This design was run with modified .lib files in place of the original ASAP7 PDK's. Gate delays, capacitances and power were changed (see the excerpt below), so these are not the results of the original ASAP7. The PDK's .lef, .gds and wire RC files are unchanged.

===== src/rtl/snoop_responder.sv =====
// Peer-side MSI snoop responder: shadows the local cache's lines, writes back
// Modified data when a peer snoops it, and reports downgrades/invalidations.
module snoop_responder #(
  parameter int ADDR_W     = 8,
  parameter int WORD_W     = 16,
  parameter int IDX_W      = 2,
  parameter int WB_TIMEOUT = 255
) (
  input  logic              clk,
  input  logic              reset,
  input  logic              havMsg,
  input  logic              rm,
  input  logic              wm,
  input  logic              inv,
  input  logic [ADDR_W-1:0] addr,
  output logic              allowRead,
  output logic [1:0]        rwToMem,
  output logic [ADDR_W-1:0] addrToMem,
  output logic [WORD_W-1:0] dataToMem,
  input  logic              writeDoneFromMem,
  input  logic              fillEn,
  input  logic [ADDR_W-1:0] fillAddr,
  input  logic [1:0]        fillState,
  input  logic [WORD_W-1:0] fillData,
  output logic              fillReady,
  output logic              invToLocal,
  output logic              downgradeToLocal,
  output logic [ADDR_W-1:0] localAddr,
  output logic              protoErr
);

  localparam int LINES = 1 << IDX_W;
  localparam int TAG_W = ADDR_W - IDX_W;
  localparam int CNT_W = $clog2(WB_TIMEOUT + 1);
  localparam logic [1:0] ST_I = 2'b00, ST_S = 2'b01, ST_M = 2'b10;
  localparam logic [CNT_W-1:0] CNT_LAST = CNT_W'(WB_TIMEOUT - 1);

  typedef enum logic [1:0] {IDLE, LOOKUP, WB, DONE} state_t;

  state_t state_q, state_d;
  logic rm_q, rm_d, wm_q, wm_d, inv_q, inv_d;
  logic [ADDR_W-1:0] addr_q, addr_d;
  logic [1:0] post_q, post_d;
  logic [CNT_W-1:0] cnt_q, cnt_d;
  logic allow_q, allow_d, fready_q, fready_d;
  logic [1:0] rw_q, rw_d;
  logic [ADDR_W-1:0] maddr_q, maddr_d, laddr_q, laddr_d;
  logic [WORD_W-1:0] mdata_q, mdata_d;
  logic ipulse_q, ipulse_d, dg_q, dg_d, perr_q, perr_d;

  logic [1:0]        st_q  [LINES];
  logic [TAG_W-1:0]  tag_q [LINES];
  logic [WORD_W-1:0] dat_q [LINES];

  logic fill_we, st_we;
  logic [1:0] st_wval;
  logic [IDX_W-1:0] idx_l, idx_f;
  logic hit;

  assign idx_l = addr_q[IDX_W-1:0];
  assign idx_f = fillAddr[IDX_W-1:0];
  assign hit   = (st_q[idx_l] != ST_I) && (tag_q[idx_l] == addr_q[ADDR_W-1:IDX_W]);

  always_comb begin
    state_d = state_q;
    rm_d = rm_q; wm_d = wm_q; inv_d = inv_q; addr_d = addr_q;
    post_d = post_q; cnt_d = cnt_q;
    allow_d = allow_q; rw_d = rw_q;
    maddr_d = maddr_q; mdata_d = mdata_q; laddr_d = laddr_q;
    ipulse_d = 1'b0; dg_d = 1'b0; perr_d = perr_q;
    fill_we = 1'b0; st_we = 1'b0; st_wval = ST_I;
    case (state_q)
      IDLE: begin
        fill_we = fillEn && fready_q;
        if (havMsg) begin
          rm_d = rm; wm_d = wm; inv_d = inv; addr_d = addr;
          allow_d = 1'b0;
          state_d = LOOKUP;
        end
      end
      LOOKUP: begin
        state_d = DONE;
        allow_d = 1'b1;
        if (!$onehot({rm_q, wm_q, inv_q})) begin
          perr_d = 1'b1;
        end else if ((rm_q || wm_q) && hit && st_q[idx_l] == ST_M) begin
          state_d = WB;
          allow_d = 1'b0;
          rw_d    = 2'b10;
          maddr_d = addr_q;
          mdata_d = dat_q[idx_l];
          cnt_d   = '0;
          post_d  = rm_q ? ST_S : ST_I;
        end else if ((wm_q || inv_q) && hit) begin
          // Shared line hit by wm/inv, or Modified hit by inv (illegal: dropped without writeback)
          st_we    = 1'b1;
          ipulse_d = 1'b1;
          laddr_d  = addr_q;
          if (st_q[idx_l] == ST_M) perr_d = 1'b1;
        end
      end
      WB: begin
        if (writeDoneFromMem) begin
          st_we    = 1'b1;
          st_wval  = post_q;
          dg_d     = (post_q == ST_S);
          ipulse_d = (post_q != ST_S);
          laddr_d  = addr_q;
          rw_d     = 2'b00;
          allow_d  = 1'b1;
          state_d  = DONE;
        end else if (cnt_q == CNT_LAST) begin
          rw_d    = 2'b00;
          perr_d  = 1'b1;
          allow_d = 1'b1;
          state_d = DONE;
        end else begin
          cnt_d = cnt_q + 1'b1;
        end
      end
      DONE: begin
        if (!havMsg) state_d = IDLE;
      end
      default: state_d = IDLE;
    endcase
    fready_d = (state_d == IDLE);
  end

  always_ff @(posedge clk) begin
    if (reset) begin
      state_q <= IDLE;
      rm_q <= 1'b0; wm_q <= 1'b0; inv_q <= 1'b0; addr_q <= '0;
      post_q <= ST_I; cnt_q <= '0;
      allow_q <= 1'b1; fready_q <= 1'b1; rw_q <= 2'b00;
      maddr_q <= '0; mdata_q <= '0; laddr_q <= '0;
      ipulse_q <= 1'b0; dg_q <= 1'b0; perr_q <= 1'b0;
      for (int i = 0; i < LINES; i++) begin
        st_q[i]  <= ST_I;
        tag_q[i] <= '0;
        dat_q[i] <= '0;
      end
    end else begin
      state_q <= state_d;
      rm_q <= rm_d; wm_q <= wm_d; inv_q <= inv_d; addr_q <= addr_d;
      post_q <= post_d; cnt_q <= cnt_d;
      allow_q <= allow_d; fready_q <= fready_d; rw_q <= rw_d;
      maddr_q <= maddr_d; mdata_q <= mdata_d; laddr_q <= laddr_d;
      ipulse_q <= ipulse_d; dg_q <= dg_d; perr_q <= perr_d;
      if (fill_we) begin
        st_q[idx_f]  <= fillState;
        tag_q[idx_f] <= fillAddr[ADDR_W-1:IDX_W];
        dat_q[idx_f] <= fillData;
      end
      if (st_we) st_q[idx_l] <= st_wval;
    end
  end

  assign allowRead        = allow_q;
  assign rwToMem          = rw_q;
  assign addrToMem        = maddr_q;
  assign dataToMem        = mdata_q;
  assign fillReady        = fready_q;
  assign invToLocal       = ipulse_q;
  assign downgradeToLocal = dg_q;
  assign localAddr        = laddr_q;
  assign protoErr         = perr_q;

endmodule


===== config.mk =====
export PLATFORM = asap7
export DESIGN_NAME = snoop_responder
export DESIGN_NICKNAME = d
export VERILOG_FILES = /design/src/rtl/snoop_responder.sv
export SDC_FILE = /design/constraint.sdc
export NUM_CORES = 1
export LEC_CHECK = 0
export BC_NLDM_LIB_FILES = /design/modified/asap7sc7p5t_AO_RVT_FF_nldm_211120.lib /design/modified/asap7sc7p5t_INVBUF_RVT_FF_nldm_220122.lib /design/modified/asap7sc7p5t_OA_RVT_FF_nldm_211120.lib /design/modified/asap7sc7p5t_SIMPLE_RVT_FF_nldm_211120.lib /design/modified/asap7sc7p5t_SEQ_RVT_FF_nldm_220123.lib
export BUFFER_PORTS_ARGS = -buffer_cell BUFx2_ASAP7_75t_R
export CORE_MARGIN = 1
export CORE_UTILIZATION = 60
export CORNER = BC
export CTS_CLUSTER_SIZE = 8
export DETAILED_ROUTE_END_ITERATION = 7
export PLACE_DENSITY = 0.92
export SLEW_MARGIN = 10
export SYNTH_ARGS = -nofsm -noshare
export SYNTH_HDL_FRONTEND = slang
export SYNTH_SLANG_ARGS = --single-unit

===== constraint.sdc =====
# times in ps, capacitances in fF
create_clock -name clk -period 955 [get_ports clk]
set_input_delay 47.75 -clock clk [delete_from_list [all_inputs] [get_ports clk]]
set_output_delay 47.75 -clock clk [all_outputs]
set_load 5 [all_outputs]

===== asap7_excerpts/config.mk =====
# From asap7/config.mk (excerpt)
# The design's config.mk overrides what is set with ?=.
export DONT_USE_CELLS          = *x1p*_ASAP7* *xp*_ASAP7*
export DONT_USE_CELLS          += SDF* ICG*
export PLACE_DENSITY ?= 0.60
export MIN_ROUTING_LAYER       ?= M2
export MIN_CLK_ROUTING_LAYER   ?= M4
export MAX_ROUTING_LAYER       ?= M7

===== asap7_excerpts/tech.lef =====
# From asap7/lef/asap7_tech_1x_201209.lef (excerpt)
LAYER M1
  TYPE ROUTING ;
  DIRECTION VERTICAL ;
  PITCH 0.036 ;
  WIDTH 0.018 ;
END M1
LAYER M2
  TYPE ROUTING ;
  DIRECTION HORIZONTAL ;
  WIDTH 0.018 ;
  PITCH 0.045 0.036 ;
END M2
LAYER M3
  TYPE ROUTING ;
  DIRECTION VERTICAL ;
  PITCH 0.036 ;
  WIDTH 0.018 ;
END M3
LAYER M4
  TYPE ROUTING ;
  DIRECTION HORIZONTAL ;
  PITCH 0.048 ;
  WIDTH 0.024 ;
END M4
LAYER M5
  TYPE ROUTING ;
  DIRECTION VERTICAL ;
  PITCH 0.048 ;
  WIDTH 0.024 ;
END M5
LAYER M6
  TYPE ROUTING ;
  DIRECTION HORIZONTAL ;
  PITCH 0.064 ;
  WIDTH 0.032 ;
END M6
LAYER M7
  TYPE ROUTING ;
  DIRECTION VERTICAL ;
  PITCH 0.064 ;
  WIDTH 0.032 ;
  TYPE ROUTING ;
  DIRECTION VERTICAL ;
END M7
# From asap7/lef/asap7sc7p5t_28_R_1x_220121a.lef (excerpt)
SITE asap7sc7p5t
  CLASS CORE ;
  SIZE 0.054 BY 0.270 ;
END asap7sc7p5t

===== asap7_excerpts/setRC.tcl =====
# From asap7/setRC.tcl (excerpt)
# Resistance in kohm and capacitance in fF, per um of wire. Final timing uses extracted values instead.
set_layer_rc -layer M2 -resistance 4.62311E-02 -capacitance 1.84542E-01
set_layer_rc -layer M3 -resistance 3.63251E-02 -capacitance 1.53955E-01
set_layer_rc -layer M4 -resistance 2.03083E-02 -capacitance 1.89434E-01
set_layer_rc -layer M5 -resistance 1.93005E-02 -capacitance 1.71593E-01
set_layer_rc -layer M6 -resistance 1.18619E-02 -capacitance 1.76146E-01
set_layer_rc -layer M7 -resistance 1.25311E-02 -capacitance 1.47030E-01
set_wire_rc -signal -resistance 3.23151E-02 -capacitance 1.73323E-01
set_wire_rc -clock -resistance 5.13971E-02 -capacitance 1.44549E-01

===== asap7_excerpts/modified/cells.lib =====
/* Modified .lib (not the original ASAP7 values) */
/* An excerpt, not the whole library; the values are the modified ones that the flow read. It holds,
   for a selection of cell families, the type with the most instances after synthesis. Some cells of
   the worst setup path after synthesis are included. Delay tables are given for some arcs of that
   path, cut to the rows and columns near its slews and loads. Of an arc's conditions, only those
   that set its delay on the path are kept. The other tables are samples, cut to their first index
   points. Units and nominal conditions, the same in each file, are given once. Everything else is
   left out. */
/* /design/modified/asap7sc7p5t_AO_RVT_FF_nldm_211120.lib (modified) */
library (asap7sc7p5t_AO_RVT_FF_nldm_211120) {
  delay_model : table_lookup;
  capacitive_load_unit (1,ff);
  leakage_power_unit : "1pW";
  time_unit : "1ps";
  voltage_unit : "1V";
  nom_voltage : 0.77;
  lu_table_template (delay_template_7x7_x1) {
    variable_1 : input_net_transition;
    variable_2 : total_output_net_capacitance;
  }
  cell (AO21x1_ASAP7_75t_R) {
    area : 0.08748;
    leakage_power () {
      value : 58.2307;
    }
    pin (Y) {
      direction : output;
      function : "(A1 * A2) + (B)";
      max_capacitance : 46.08;
      timing () {
        related_pin : "B";
        timing_sense : positive_unate;
        timing_type : combinational;
        when : "(!A1 * A2)";
        cell_fall (delay_template_7x7_x1) {
          index_1 ("5, 10, 20");
          index_2 ("1.44, 2.88");
          values ( \
            "19.2292, 23.4767", \
            "20.4796, 24.7146", \
            "22.8432, 27.1037" \
          );
        }
      }
    }
    pin (A1) {
      direction : input;
      capacitance : 0.632408;
    }
    pin (A2) {
      direction : input;
      capacitance : 0.646856;
    }
    pin (B) {
      direction : input;
      capacitance : 0.647152;
    }
  }
  cell (AO221x1_ASAP7_75t_R) {
    area : 0.1458;
    pin (Y) {
      direction : output;
      function : "(A1 * A2) + (B1 * B2) + (C)";
      max_capacitance : 46.08;
      timing () {
        related_pin : "B1";
        timing_sense : positive_unate;
        timing_type : combinational;
        when : "(A1 * !A2 * B2 * !C)";
        cell_rise (delay_template_7x7_x1) {
          index_1 ("10, 20, 40, 80");
          index_2 ("1.44, 2.88");
          values ( \
            "23.3948, 28.3744", \
            "26.53, 31.5082", \
            "31.1083, 36.215", \
            "37.2915, 42.4567" \
          );
        }
      }
    }
    pin (A1) {
      direction : input;
      capacitance : 0.534886;
    }
    pin (A2) {
      direction : input;
      capacitance : 0.500016;
    }
    pin (B1) {
      direction : input;
      capacitance : 0.581844;
    }
    pin (B2) {
      direction : input;
      capacitance : 0.548338;
    }
    pin (C) {
      direction : input;
      capacitance : 0.5451;
    }
  }
  cell (AO32x2_ASAP7_75t_R) {
    area : 0.13122;
    pin (Y) {
      direction : output;
      function : "(A1 * A2 * A3) + (B1 * B2)";
      max_capacitance : 92.16;
      timing () {
        related_pin : "A2";
        timing_sense : positive_unate;
        timing_type : combinational;
        when : "(A1 * A3 * !B1 * !B2)";
        cell_rise (delay_template_7x7_x1) {
          index_1 ("10, 20");
          index_2 ("1.44, 2.88, 5.76");
          values ( \
            "24.4436, 27.6699, 33.0254", \
            "26.7622, 29.9788, 35.3246" \
          );
        }
      }
    }
    pin (A1) {
      direction : input;
      capacitance : 0.57316;
    }
    pin (A2) {
      direction : input;
      capacitance : 0.478935;
    }
    pin (A3) {
      direction : input;
      capacitance : 0.527559;
    }
    pin (B1) {
      direction : input;
      capacitance : 0.497106;
    }
    pin (B2) {
      direction : input;
      capacitance : 0.452504;
    }
  }
  cell (AOI22x1_ASAP7_75t_R) {
    area : 0.1458;
    pin (Y) {
      direction : output;
      function : "(!A1 * !B1) + (!A1 * !B2) + (!A2 * !B1) + (!A2 * !B2)";
      max_capacitance : 46.08;
      timing () {
        related_pin : "A1";
        timing_sense : negative_unate;
        timing_type : combinational;
        when : "(A2 * !B1 * B2)";
        cell_rise (delay_template_7x7_x1) {
          index_1 ("5, 10, 20, 40");
          index_2 ("0.72, 1.44, 2.88");
          values ( \
            "10.0085, 12.1335, 16.2398", \
            "11.7211, 13.8358, 18.0077", \
            "14.8289, 17.2953, 21.4536", \
            "19.3277, 22.4205, 27.7982" \
          );
        }
      }
    }
    pin (A1) {
      direction : input;
      capacitance : 1.22289;
    }
    pin (A2) {
      direction : input;
      capacitance : 1.36166;
    }
    pin (B1) {
      direction : input;
      capacitance : 1.12525;
    }
    pin (B2) {
      direction : input;
      capacitance : 1.27353;
    }
  }
}
/* /design/modified/asap7sc7p5t_INVBUF_RVT_FF_nldm_220122.lib (modified) */
library (asap7sc7p5t_INVBUF_RVT_FF_nldm_211120) {
  lu_table_template (delay_template_7x7_x1) {
    variable_1 : input_net_transition;
    variable_2 : total_output_net_capacitance;
  }
  cell (BUFx2_ASAP7_75t_R) {
    area : 0.0729;
    leakage_power () {
      value : 68.7131;
    }
    pin (Y) {
      direction : output;
      function : "A";
      max_capacitance : 92.16;
    }
    pin (A) {
      direction : input;
      capacitance : 0.715532;
    }
  }
  cell (BUFx6f_ASAP7_75t_R) {
    area : 0.1458;
    pin (Y) {
      direction : output;
      function : "A";
      max_capacitance : 184.32;
      timing () {
        related_pin : "A";
        timing_sense : positive_unate;
        timing_type : combinational;
        cell_rise (delay_template_7x7_x1) {
          index_1 ("10, 20");
          index_2 ("5.76, 11.52");
          values ( \
            "21.8124, 26.2095", \
            "25.6702, 30.0863" \
          );
        }
      }
    }
    pin (A) {
      direction : input;
      capacitance : 1.65312;
    }
  }
  cell (INVx1_ASAP7_75t_R) {
    area : 0.04374;
    leakage_power () {
      value : 16.6343;
    }
    pin (Y) {
      direction : output;
      function : "!A";
      max_capacitance : 46.08;
      timing () {
        related_pin : "A";
        timing_sense : negative_unate;
        timing_type : combinational;
        cell_rise (delay_template_7x7_x1) {
          index_1 ("5, 10");
          index_2 ("0.72, 1.44, 2.88");
          values ( \
            "5.50842, 7.60293, 11.7043", \
            "7.07598, 9.38648, 13.4694" \
          );
        }
      }
    }
    pin (A) {
      direction : input;
      capacitance : 0.820459;
    }
  }
}
/* /design/modified/asap7sc7p5t_OA_RVT_FF_nldm_211120.lib (modified) */
library (asap7sc7p5t_OA_RVT_FF_nldm_211120) {
  lu_table_template (delay_template_7x7_x1) {
    variable_1 : input_net_transition;
    variable_2 : total_output_net_capacitance;
  }
  power_lut_template (power_template_7x7_x1) {
    variable_1 : input_transition_time;
    variable_2 : total_output_net_capacitance;
  }
  cell (OA211x2_ASAP7_75t_R) {
    area : 0.11664;
    leakage_power () {
      value : 64.8233;
    }
    pin (Y) {
      direction : output;
      function : "(A1 * B * C) + (A2 * B * C)";
      max_capacitance : 92.16;
      timing () {
        related_pin : "A1";
        timing_sense : positive_unate;
        timing_type : combinational;
        cell_rise (delay_template_7x7_x1) {
          index_1 ("5, 10");
          index_2 ("1.44, 2.88");
          values ( \
            "16.4551, 18.907", \
            "17.6619, 20.0324" \
          );
        }
      }
      internal_power () {
        related_pin : "C";
        when : "(!A1 * A2 * B)";
        rise_power (power_template_7x7_x1) {
          index_1 ("5, 10, 20");
          index_2 ("1.44, 2.88");
          values ( \
            "0.411181, 0.42193", \
            "0.407368, 0.417753", \
            "0.402635, 0.411409" \
          );
        }
      }
    }
    pin (A1) {
      direction : input;
      capacitance : 0.611518;
    }
    pin (A2) {
      direction : input;
      capacitance : 0.644573;
    }
    pin (B) {
      direction : input;
      capacitance : 0.493829;
    }
    pin (C) {
      direction : input;
      capacitance : 0.505405;
    }
  }
}
/* /design/modified/asap7sc7p5t_SIMPLE_RVT_FF_nldm_211120.lib (modified) */
library (asap7sc7p5t_SIMPLE_RVT_FF_nldm_250407) {
  lu_table_template (delay_template_7x7) {
    variable_1 : input_net_transition;
    variable_2 : total_output_net_capacitance;
  }
  power_lut_template (power_template_7x7) {
    variable_1 : input_transition_time;
    variable_2 : total_output_net_capacitance;
  }
  cell (AND2x2_ASAP7_75t_R) {
    area : 0.08748;
    cell_leakage_power : 53.9198;
    leakage_power () {
      value : 53.9198;
    }
    pin (Y) {
      direction : output;
      function : "(A * B)";
      max_capacitance : 92.16;
    }
    pin (A) {
      direction : input;
      capacitance : 0.752151;
    }
    pin (B) {
      direction : input;
      capacitance : 0.767425;
    }
  }
  cell (AND3x2_ASAP7_75t_R) {
    area : 0.10206;
    pin (Y) {
      direction : output;
      function : "(A * B * C)";
      max_capacitance : 92.16;
      timing () {
        related_pin : "C";
        timing_sense : positive_unate;
        timing_type : combinational;
        cell_rise (delay_template_7x7) {
          index_1 ("10, 20");
          index_2 ("1.44, 2.88, 5.76");
          values ( \
            "28.8857, 32.8084, 39.3231", \
            "30.5977, 34.5224, 41.026" \
          );
        }
      }
    }
    pin (A) {
      direction : input;
      capacitance : 0.869988;
    }
    pin (B) {
      direction : input;
      capacitance : 0.814406;
    }
    pin (C) {
      direction : input;
      capacitance : 0.858539;
    }
  }
  cell (NAND2x1_ASAP7_75t_R) {
    area : 0.08748;
    cell_leakage_power : 40.1625;
    leakage_power () {
      value : 40.1625;
    }
    pin (Y) {
      direction : output;
      function : "(!A) + (!B)";
      max_capacitance : 46.08;
      timing () {
        related_pin : "A";
        timing_sense : negative_unate;
        timing_type : combinational;
        cell_rise (delay_template_7x7) {
          index_1 ("5, 10");
          index_2 ("0.72, 1.44");
          values ( \
            "9.46103, 11.9038", \
            "11.4607, 13.918" \
          );
        }
      }
      internal_power () {
        related_pin : "B";
        rise_power (power_template_7x7) {
          index_1 ("5, 10, 20");
          index_2 ("0.72, 1.44");
          values ( \
            "0.388488, 0.424743", \
            "0.354324, 0.385779", \
            "0.342246, 0.361063" \
          );
        }
      }
    }
    pin (A) {
      direction : input;
      capacitance : 1.39188;
    }
    pin (B) {
      direction : input;
      capacitance : 1.39391;
    }
  }
  cell (NOR2x1_ASAP7_75t_R) {
    area : 0.08748;
    cell_leakage_power : 29.8174;
    leakage_power () {
      value : 29.8174;
    }
    pin (Y) {
      direction : output;
      function : "(!A * !B)";
      max_capacitance : 46.08;
      timing () {
        related_pin : "A";
        timing_sense : negative_unate;
        timing_type : combinational;
        cell_rise (delay_template_7x7) {
          index_1 ("5, 10, 20");
          index_2 ("0.72, 1.44, 2.88");
          values ( \
            "6.24663, 7.9858, 11.3874", \
            "7.36866, 9.16334, 12.5819", \
            "8.8142, 10.9539, 14.7526" \
          );
        }
      }
    }
    pin (A) {
      direction : input;
      capacitance : 1.22017;
    }
    pin (B) {
      direction : input;
      capacitance : 1.23669;
    }
  }
  cell (OR3x1_ASAP7_75t_R) {
    area : 0.08748;
    cell_leakage_power : 53.1489;
    leakage_power () {
      value : 53.1489;
    }
    pin (Y) {
      direction : output;
      function : "(A) + (B) + (C)";
      max_capacitance : 46.08;
      timing () {
        related_pin : "A";
        timing_sense : positive_unate;
        timing_type : combinational;
        cell_rise (delay_template_7x7) {
          index_1 ("5, 10, 20");
          index_2 ("0.72, 1.44");
          values ( \
            "10.0854, 12.1868", \
            "11.5061, 13.6102", \
            "13.4467, 15.5811" \
          );
        }
      }
    }
    pin (A) {
      direction : input;
      capacitance : 0.947858;
    }
    pin (B) {
      direction : input;
      capacitance : 0.889121;
    }
    pin (C) {
      direction : input;
      capacitance : 0.937089;
    }
  }
  cell (TIELOx1_ASAP7_75t_R) {
    area : 0.04374;
    cell_leakage_power : 0.770307;
    leakage_power () {
      value : 0.770307;
    }
    pin (L) {
      direction : output;
      function : "0";
    }
  }
  cell (XOR2x2_ASAP7_75t_R) {
    area : 0.16038;
    cell_leakage_power : 75.7056;
    leakage_power () {
      value : 75.7056;
    }
    pin (Y) {
      direction : output;
      function : "(A * !B) + (!A * B)";
      max_capacitance : 92.16;
      timing () {
        related_pin : "A";
        timing_sense : non_unate;
        timing_type : combinational;
        cell_rise (delay_template_7x7) {
          index_1 ("5, 10");
          index_2 ("1.44, 2.88, 5.76");
          values ( \
            "21.1238, 23.4879, 27.5124", \
            "22.4656, 24.8335, 28.8571" \
          );
        }
      }
    }
    pin (A) {
      direction : input;
      capacitance : 1.20495;
    }
    pin (B) {
      direction : input;
      capacitance : 1.30891;
    }
  }
}
/* /design/modified/asap7sc7p5t_SEQ_RVT_FF_nldm_220123.lib (modified) */
library (asap7sc7p5t_SEQ_RVT_FF_nldm_220123) {
  lu_table_template (delay_template_7x7) {
    variable_1 : input_net_transition;
    variable_2 : total_output_net_capacitance;
  }
  power_lut_template (passive_power_template_7x1) {
    variable_1 : input_transition_time;
  }
  cell (DFFHQNx1_ASAP7_75t_R) {
    area : 0.2916;
    leakage_power () {
      value : 96.4467;
    }
    pin (QN) {
      direction : output;
      function : "IQN";
      max_capacitance : 46.08;
      timing () {
        related_pin : "CLK";
        timing_sense : non_unate;
        timing_type : rising_edge;
        cell_fall (delay_template_7x7) {
          index_1 ("5, 10");
          index_2 ("1.44, 2.88");
          values ( \
            "51.5362, 59.8543", \
            "53.7366, 62.0568" \
          );
        }
      }
    }
    pin (CLK) {
      direction : input;
      capacitance : 0.678613;
      internal_power () {
        when : "(!D * !QN)";
        fall_power (passive_power_template_7x1) {
          index_1 ("5, 10, 20");
          values ( \
            "0.905123, 0.897817, 0.891314" \
          );
        }
      }
    }
    pin (D) {
      direction : input;
      capacitance : 0.807755;
    }
    ff (IQN,IQNN) {
      clocked_on : "CLK";
      next_state : "!D";
    }
  }
}

# results with the modified .lib
* Yosys cells after proc, flatten, opt, wreduce, memory -nomap -nowiden
Memories as Yosys holds them, arrays and structs flattened. A register that Yosys moved wholly into a read port is not among the register bits. Index checks and enable logic that the tools add are counted.
Cells by class: equal/unequal tests 22, add/subtract/negate cells 3, bitwise logic cells 2, mux-type cells 69, reduce and logical (&&, ||, !) cells 24
Operators with widths (number):
- 8-bit two-way mux | 8
- 2-bit two-way mux | 20
- 8-bit one-hot mux with 2 select lines | 2
- 1-bit two-way mux | 31
- 2-bit != test, second input constant | 9
- 16-bit two-way mux | 1
- 16-bit OR reduction | 1
- 3-bit != test, second input constant | 4
- 5-bit AND reduction | 2
- 8-bit by 1-bit adder with 8-bit output, second input constant | 1
- 8-bit equality test, second input constant | 1
- 2-bit one-hot mux with 4 select lines | 1
- 2-bit by 1-bit equality test with 1-bit output, second input constant | 3
- 2-bit equality test, second input constant | 3
- 6-bit equality test | 1
- 6-bit two-way mux | 1
- 1-bit one-hot mux with 2 select lines | 3
- 3-bit AND reduction | 2
- 6-bit AND reduction | 1
- 6-bit OR reduction | 1
- 1-bit logical AND | 5
- 2-bit logical NOT | 2
- 2-bit one-hot mux with 2 select lines | 1
- 4-bit AND reduction | 1
- other kinds (11) | 15
Word-level totals: memories kept 3, output and inout port bits 39, register bits 46, bits in writable memories 96
Memories:
- dat_q | depth 4, bits a word 16, read ports 1, clocked after memory_dff 1, wr ports 4, line 53 | logic [WORD_W-1:0] dat_q [LINES];
- tag_q | depth 4, bits a word 6, read ports 1, clocked after memory_dff 1, wr ports 4, line 52 | logic [TAG_W-1:0] tag_q [LINES];
- st_q | depth 4, bits a word 2, read ports 1, clocked after memory_dff 1, wr ports 4, line 51 | logic [1:0] st_q [LINES];

* Depth between registers and ports, before layout
depth after elaboration 12, gate-level depth with buffers 12

* Worst setup path before layout
OpenSTA, ideal clock, no wires.
kind register to register, start point register (tool-made name), end point memory st_q[0][0], path buffers 2, data required time 932.9 ps, period minus slack after synthesis 360.6 ps, cell stages (with the launch flop) 11, setup slack 594.4 ps, data arrival time 338.5 ps, cells stage by stage DFFHQNx1 -> BUFx6f -> AND2x2 -> AO21x1 -> AOI22x1 -> AND5x2 -> AND3x2 -> AO221x1 -> BUFx6f -> AND2x4 -> AO32x2
RTL lines (line):
- end, declared | 51

* Use of the excerpt's cells after synthesis
Instances and area:
- DFFHQNx1 | number 158, total area 46.073 um2
- OA211x2 | number 113, total area 13.180 um2
- INVx1 | number 110, total area 4.811 um2
- NAND2x1 | number 89, total area 7.786 um2
- BUFx2 | number 59, total area 4.301 um2
- AO21x1 | number 32, total area 2.799 um2
- OR3x1 | number 32, total area 2.799 um2
- AND2x2 | number 16, total area 1.400 um2
- NOR2x1 | number 16, total area 1.400 um2
- BUFx6f | number 9, total area 1.312 um2
- AO32x2 | number 3, total area 0.394 um2
- XOR2x2 | number 2, total area 0.321 um2
- AOI22x1 | number 2, total area 0.292 um2
- AO221x1 | number 1, total area 0.146 um2
- AND3x2 | number 1, total area 0.102 um2
- TIELOx1 | number 1, total area 0.044 um2
- other types (22) | number 204, total area 23.445 um2
- total | number 848, total area 110.604 um2

* Worst setup path after synthesis, arc by arc
OpenSTA, ideal clock, no wires.
Start of the path: kind register to register, launch clock arrival 0.0 ps
Arcs:
- DFFHQNx1 | timing arc CLK to QN, edge in and out rise to fall, input slew 0.0 ps, fanout 2, load 2.51 fF, cell delay 55.5 ps, output arrival 55.5 ps
- BUFx6f | timing arc A to Y, edge in and out fall to fall, input slew 32.9 ps, fanout 10, load 13.45 fF, cell delay 37.2 ps, output arrival 92.7 ps
- AND2x2 | timing arc B to Y, edge in and out fall to fall, input slew 23.5 ps, fanout 1, load 0.65 fF, cell delay 24.6 ps, output arrival 117.3 ps
- AO21x1 | timing arc B to Y, edge in and out fall to fall, input slew 8.2 ps, fanout 2, load 1.90 fF, cell delay 21.4 ps, output arrival 138.6 ps
- AOI22x1 | timing arc A1 to Y, edge in and out fall to rise, input slew 14.7 ps, fanout 1, load 1.38 fF, cell delay 15.3 ps, output arrival 153.9 ps
- AND5x2 | timing arc B to Y, edge in and out rise to rise, input slew 19.5 ps, fanout 2, load 1.67 fF, cell delay 38.7 ps, output arrival 192.6 ps
- AND3x2 | timing arc C to Y, edge in and out rise to rise, input slew 17.3 ps, fanout 7, load 5.47 fF, cell delay 39.9 ps, output arrival 232.5 ps
- AO221x1 | timing arc B1 to Y, edge in and out rise to rise, input slew 29.9 ps, fanout 1, load 1.65 fF, cell delay 29.6 ps, output arrival 262.1 ps
- BUFx6f | timing arc A to Y, edge in and out rise to rise, input slew 17.3 ps, fanout 7, load 8.01 fF, cell delay 26.4 ps, output arrival 288.4 ps
- AND2x4 | timing arc B to Y, edge in and out rise to rise, input slew 17.5 ps, fanout 6, load 4.88 fF, cell delay 25.7 ps, output arrival 314.1 ps
- AO32x2 | timing arc A2 to Y, edge in and out rise to rise, input slew 16.0 ps, fanout 1, load 0.81 fF, cell delay 24.4 ps, output arrival 338.5 ps
End of the path: data arrival time 338.5 ps, data required time 932.9 ps, setup slack 594.4 ps

# results with the modified .lib
==> results.py <==
metrics = {
    "global_routing": {
        "gr-usage-all-layers_pct": 11.0,
        "grt_max_degree": 93,
        "first_global_vias": 7590,
        "grt_pass1_wl_um": 3530,
        "gr-total-overflow": 0,
    },
    "clocking": {
        "cts_tree": "done",
        "cts_sinks": 158,
        "cts_setup_buffers": 0,
        "cts_max_level": 4,
        "post_cts_resized": 0,
        "clkLatencyLatePin_ps": 110,
        "cts.clk_slew.worst_paths_ps": 22,
        "hold_buffers": 130,
        "cts_buffers": 17,
        "root_buffer": "BUFx4",
        "cts_buffer_depth": 2,
    },
    "place": {
        "place_area_um2": 114,
        "dp_hpwl_um": 1370,
        "dp_cells": 959,
        "port_buffers": 79,
        "place_congestion": 0.574,
    },
    "drt": {
        "drc": 0,
        "detail-route-antenna-nets": 0,
        "drt_iter0_drc": 277,
        "via_per_inst": 7.51,
        "vias": 8409,
        "wl_m4_um": 272,
        "wl_m2_um": 792,
        "dr.pass1.iters": 4,
        "wl_m3_um": 1090,
        "wl_um": 2210,
        "post_drt_wl_per_cell_um": 1.97,
    },
    "floorplan": {
        "coreArea_um2": 179,
        "fp-row-count": 49,
        "io_pins": 81,
        "dieWidth_um": 15.6,
        "die_h_um": 15.6,
        "die_area_um2": 243,
        "start_util_pct": 61.9,
    },
    "sta": {
        "hold_viol": 0,
        "worst_clock_skew_ps": 8.09,
        "min_period_over_period_pct": 52.1,
        "worstMarginPinSlew_ps": 289,
        "post-route-min-period_ps": 498,
        "slew_headroom_pct": 9.80,
        "slew_violations": 0,
        "setup_tns_ps": 0,
        "rsz0062_at_grt": "false",
        "fmax_ghz": 2.01,
        "setup_viol": 0,
    },
    "yosys": {
        "netlist_top_cells_area": "DFFHQNx1 (42%), OA211x2 (12%), NAND2x1 (7.0%), OA21x2 (6.6%), OAI21x1 (5.8%)",
        "synth_nets": 890,
        "synthFlopType": "DFFHQNx1",
        "syn_inst": 848,
        "synth_most_common_cell": "DFFHQNx1",
        "async_reset_ff_share_pct": 0,
        "synth-seq-cells": 158,
        "synth_warnings": 1,
        "synth_top_area_share_pct": 41.7,
        "yosysSeqAreaShare_pct": 41.7,
        "netlist-cell-type-count": 38,
        "netlist_area_um2": 111,
        "yosysTopAreaCell": "DFFHQNx1",
        "syn_area_per_cell_um2": 0.130,
        "synth_common_cells": "DFFHQNx1 (158), OA211x2 (113), INVx1 (110), NAND2x1 (89), OA21x2 (72)",
    },
    "pwr": {
        "vdd_drop_max_mv": 2.38,
        "leakage_nw": 54.8,
        "p_total_mw": 0.864,
        "pwr_density_cell_mw_per_mm2": 6710,
    },
    "cells_and_area": {
        "nets": 1052,
        "stdcell_area_um2": 129,
        "layout.cells.non_filler": 1120,
        "antenna_cells": 0,
        "drive_gt1_share_pct": 46.1,
        "syn2layout_area_growth_pct": 16.4,
    },
    "critical_path": {
        "critPathMaxFanout": 29,
        "cp.arrival_ps": 587,
        "crit_type": "reg -> reg",
        "cp-start-kind": "flop",
        "cp-end-kind": "flop",
        "cp.required_ps": 1044,
    },
    "run_status": {
        "status": "complete, no violations",
    },
    "hold_path": {
        "hp-class": "in -> reg",
    },
    "flow_run": {
        "maxCapViolations": 0,
    },
}
## final cells by class
class,count,area (um2)
Clock buffer,24,5.02
Tie cell,1,0.0437
Clock inverter,7,0.598
Sequential cell,158,46.1
Fill cell,805,49.8
Multi-Input combinational cell,507,53.6
Inverter,111,4.88
Tap cell,98,2.86
Timing Repair Buffer,214,15.7
## cell families (layout without fill, tap and decap cells)
kind of cell	Yosys count	after routing	share of synthesized area [%]
flip-flops	158	158	41.7
AO/OA/AOI/OAI	323	323	33.2
AND/OR/NAND/NOR	182	182	14.9
other	1	1	0.0395
XOR/XNOR	2	2	0.290
buffers and inverters	182	356	9.87
## cells in the final DEF, fill, tap and decap left out, drive strengths merged, types with 3 or more instances in the layout
cell type	instances
BUF	238
DFFHQN	158
INV	118
OA211	113
NAND2	89
OA21	72
OAI21	55
AO21	32
OR3	32
AO32	25
AND2	18
NOR2	16
AND3	12
AOI21	8
AOI211	6
OR2	5
AND4	4
OAI22	3
## sequential cells by signal (all words and copies together), names as in the netlist, 2 cells and up, named ones only
signal	flops
tag_q	24
localAddr	8
addr_q	8
dat_q	64
cnt_q	8
state_q	2
dataToMem	16
addrToMem	8
st_q	8
## power by group
group	internal [mW]	leakage, nW	switching [mW]
Combinational	0.102	34.1	0.0737
Clock	0.214	4.01	0.122
Sequential	0.336	16.6	0.0161
Total	0.652	54.8	0.212
## path summary, 6_finish.rpt
kind	cells past startpoint	end	start	slack, ps
hold / removal	5	st_q[1][0]	fillState[0]	4
setup reg to reg	7	cnt_q[1]	flop	457
setup / recovery	7	cnt_q[1]	flop	457
hold reg to reg	1	st_q[3][1]	st_q[3][1]	50
## metrics by stage
step,util (%),hold slack [ps],setup WS [ps]
2_1_floorplan,-,47.5,594
3_3_place_gp,63.7,48.6,480
3_5_place_dp,63.7,48.6,477
4_1_cts,72.1,2.26,463
5_1_grt,72.1,3.25,445
6_report,72.1,3.56,457
## worst max-delay path, stage by stage (launching register included)
cell and delay [ps]:
DFFHQNx1 99, INVx1 47, OA211x2 41, OR4x1 30, AND5x2 32, AND4x2 38, NAND2x1 118, AND4x1 61
## metal layers
| metal | up-vias | GRT usage [%] | part of all wire (%) |
|---|---|---|---|
| M7 | - | 0 | 0 |
| M6 | 0 | 0 | 0 |
| M5 | 0 | 3.13 | 2.4 |
| M4 | 61 | 2.96 | 12 |
| M3 | 614 | 22.3 | 49 |
| M2 | 4467 | 25.4 | 36 |
| M1 | 3267 | - | - |
Note: power is estimated with default switching activity, not from simulation.
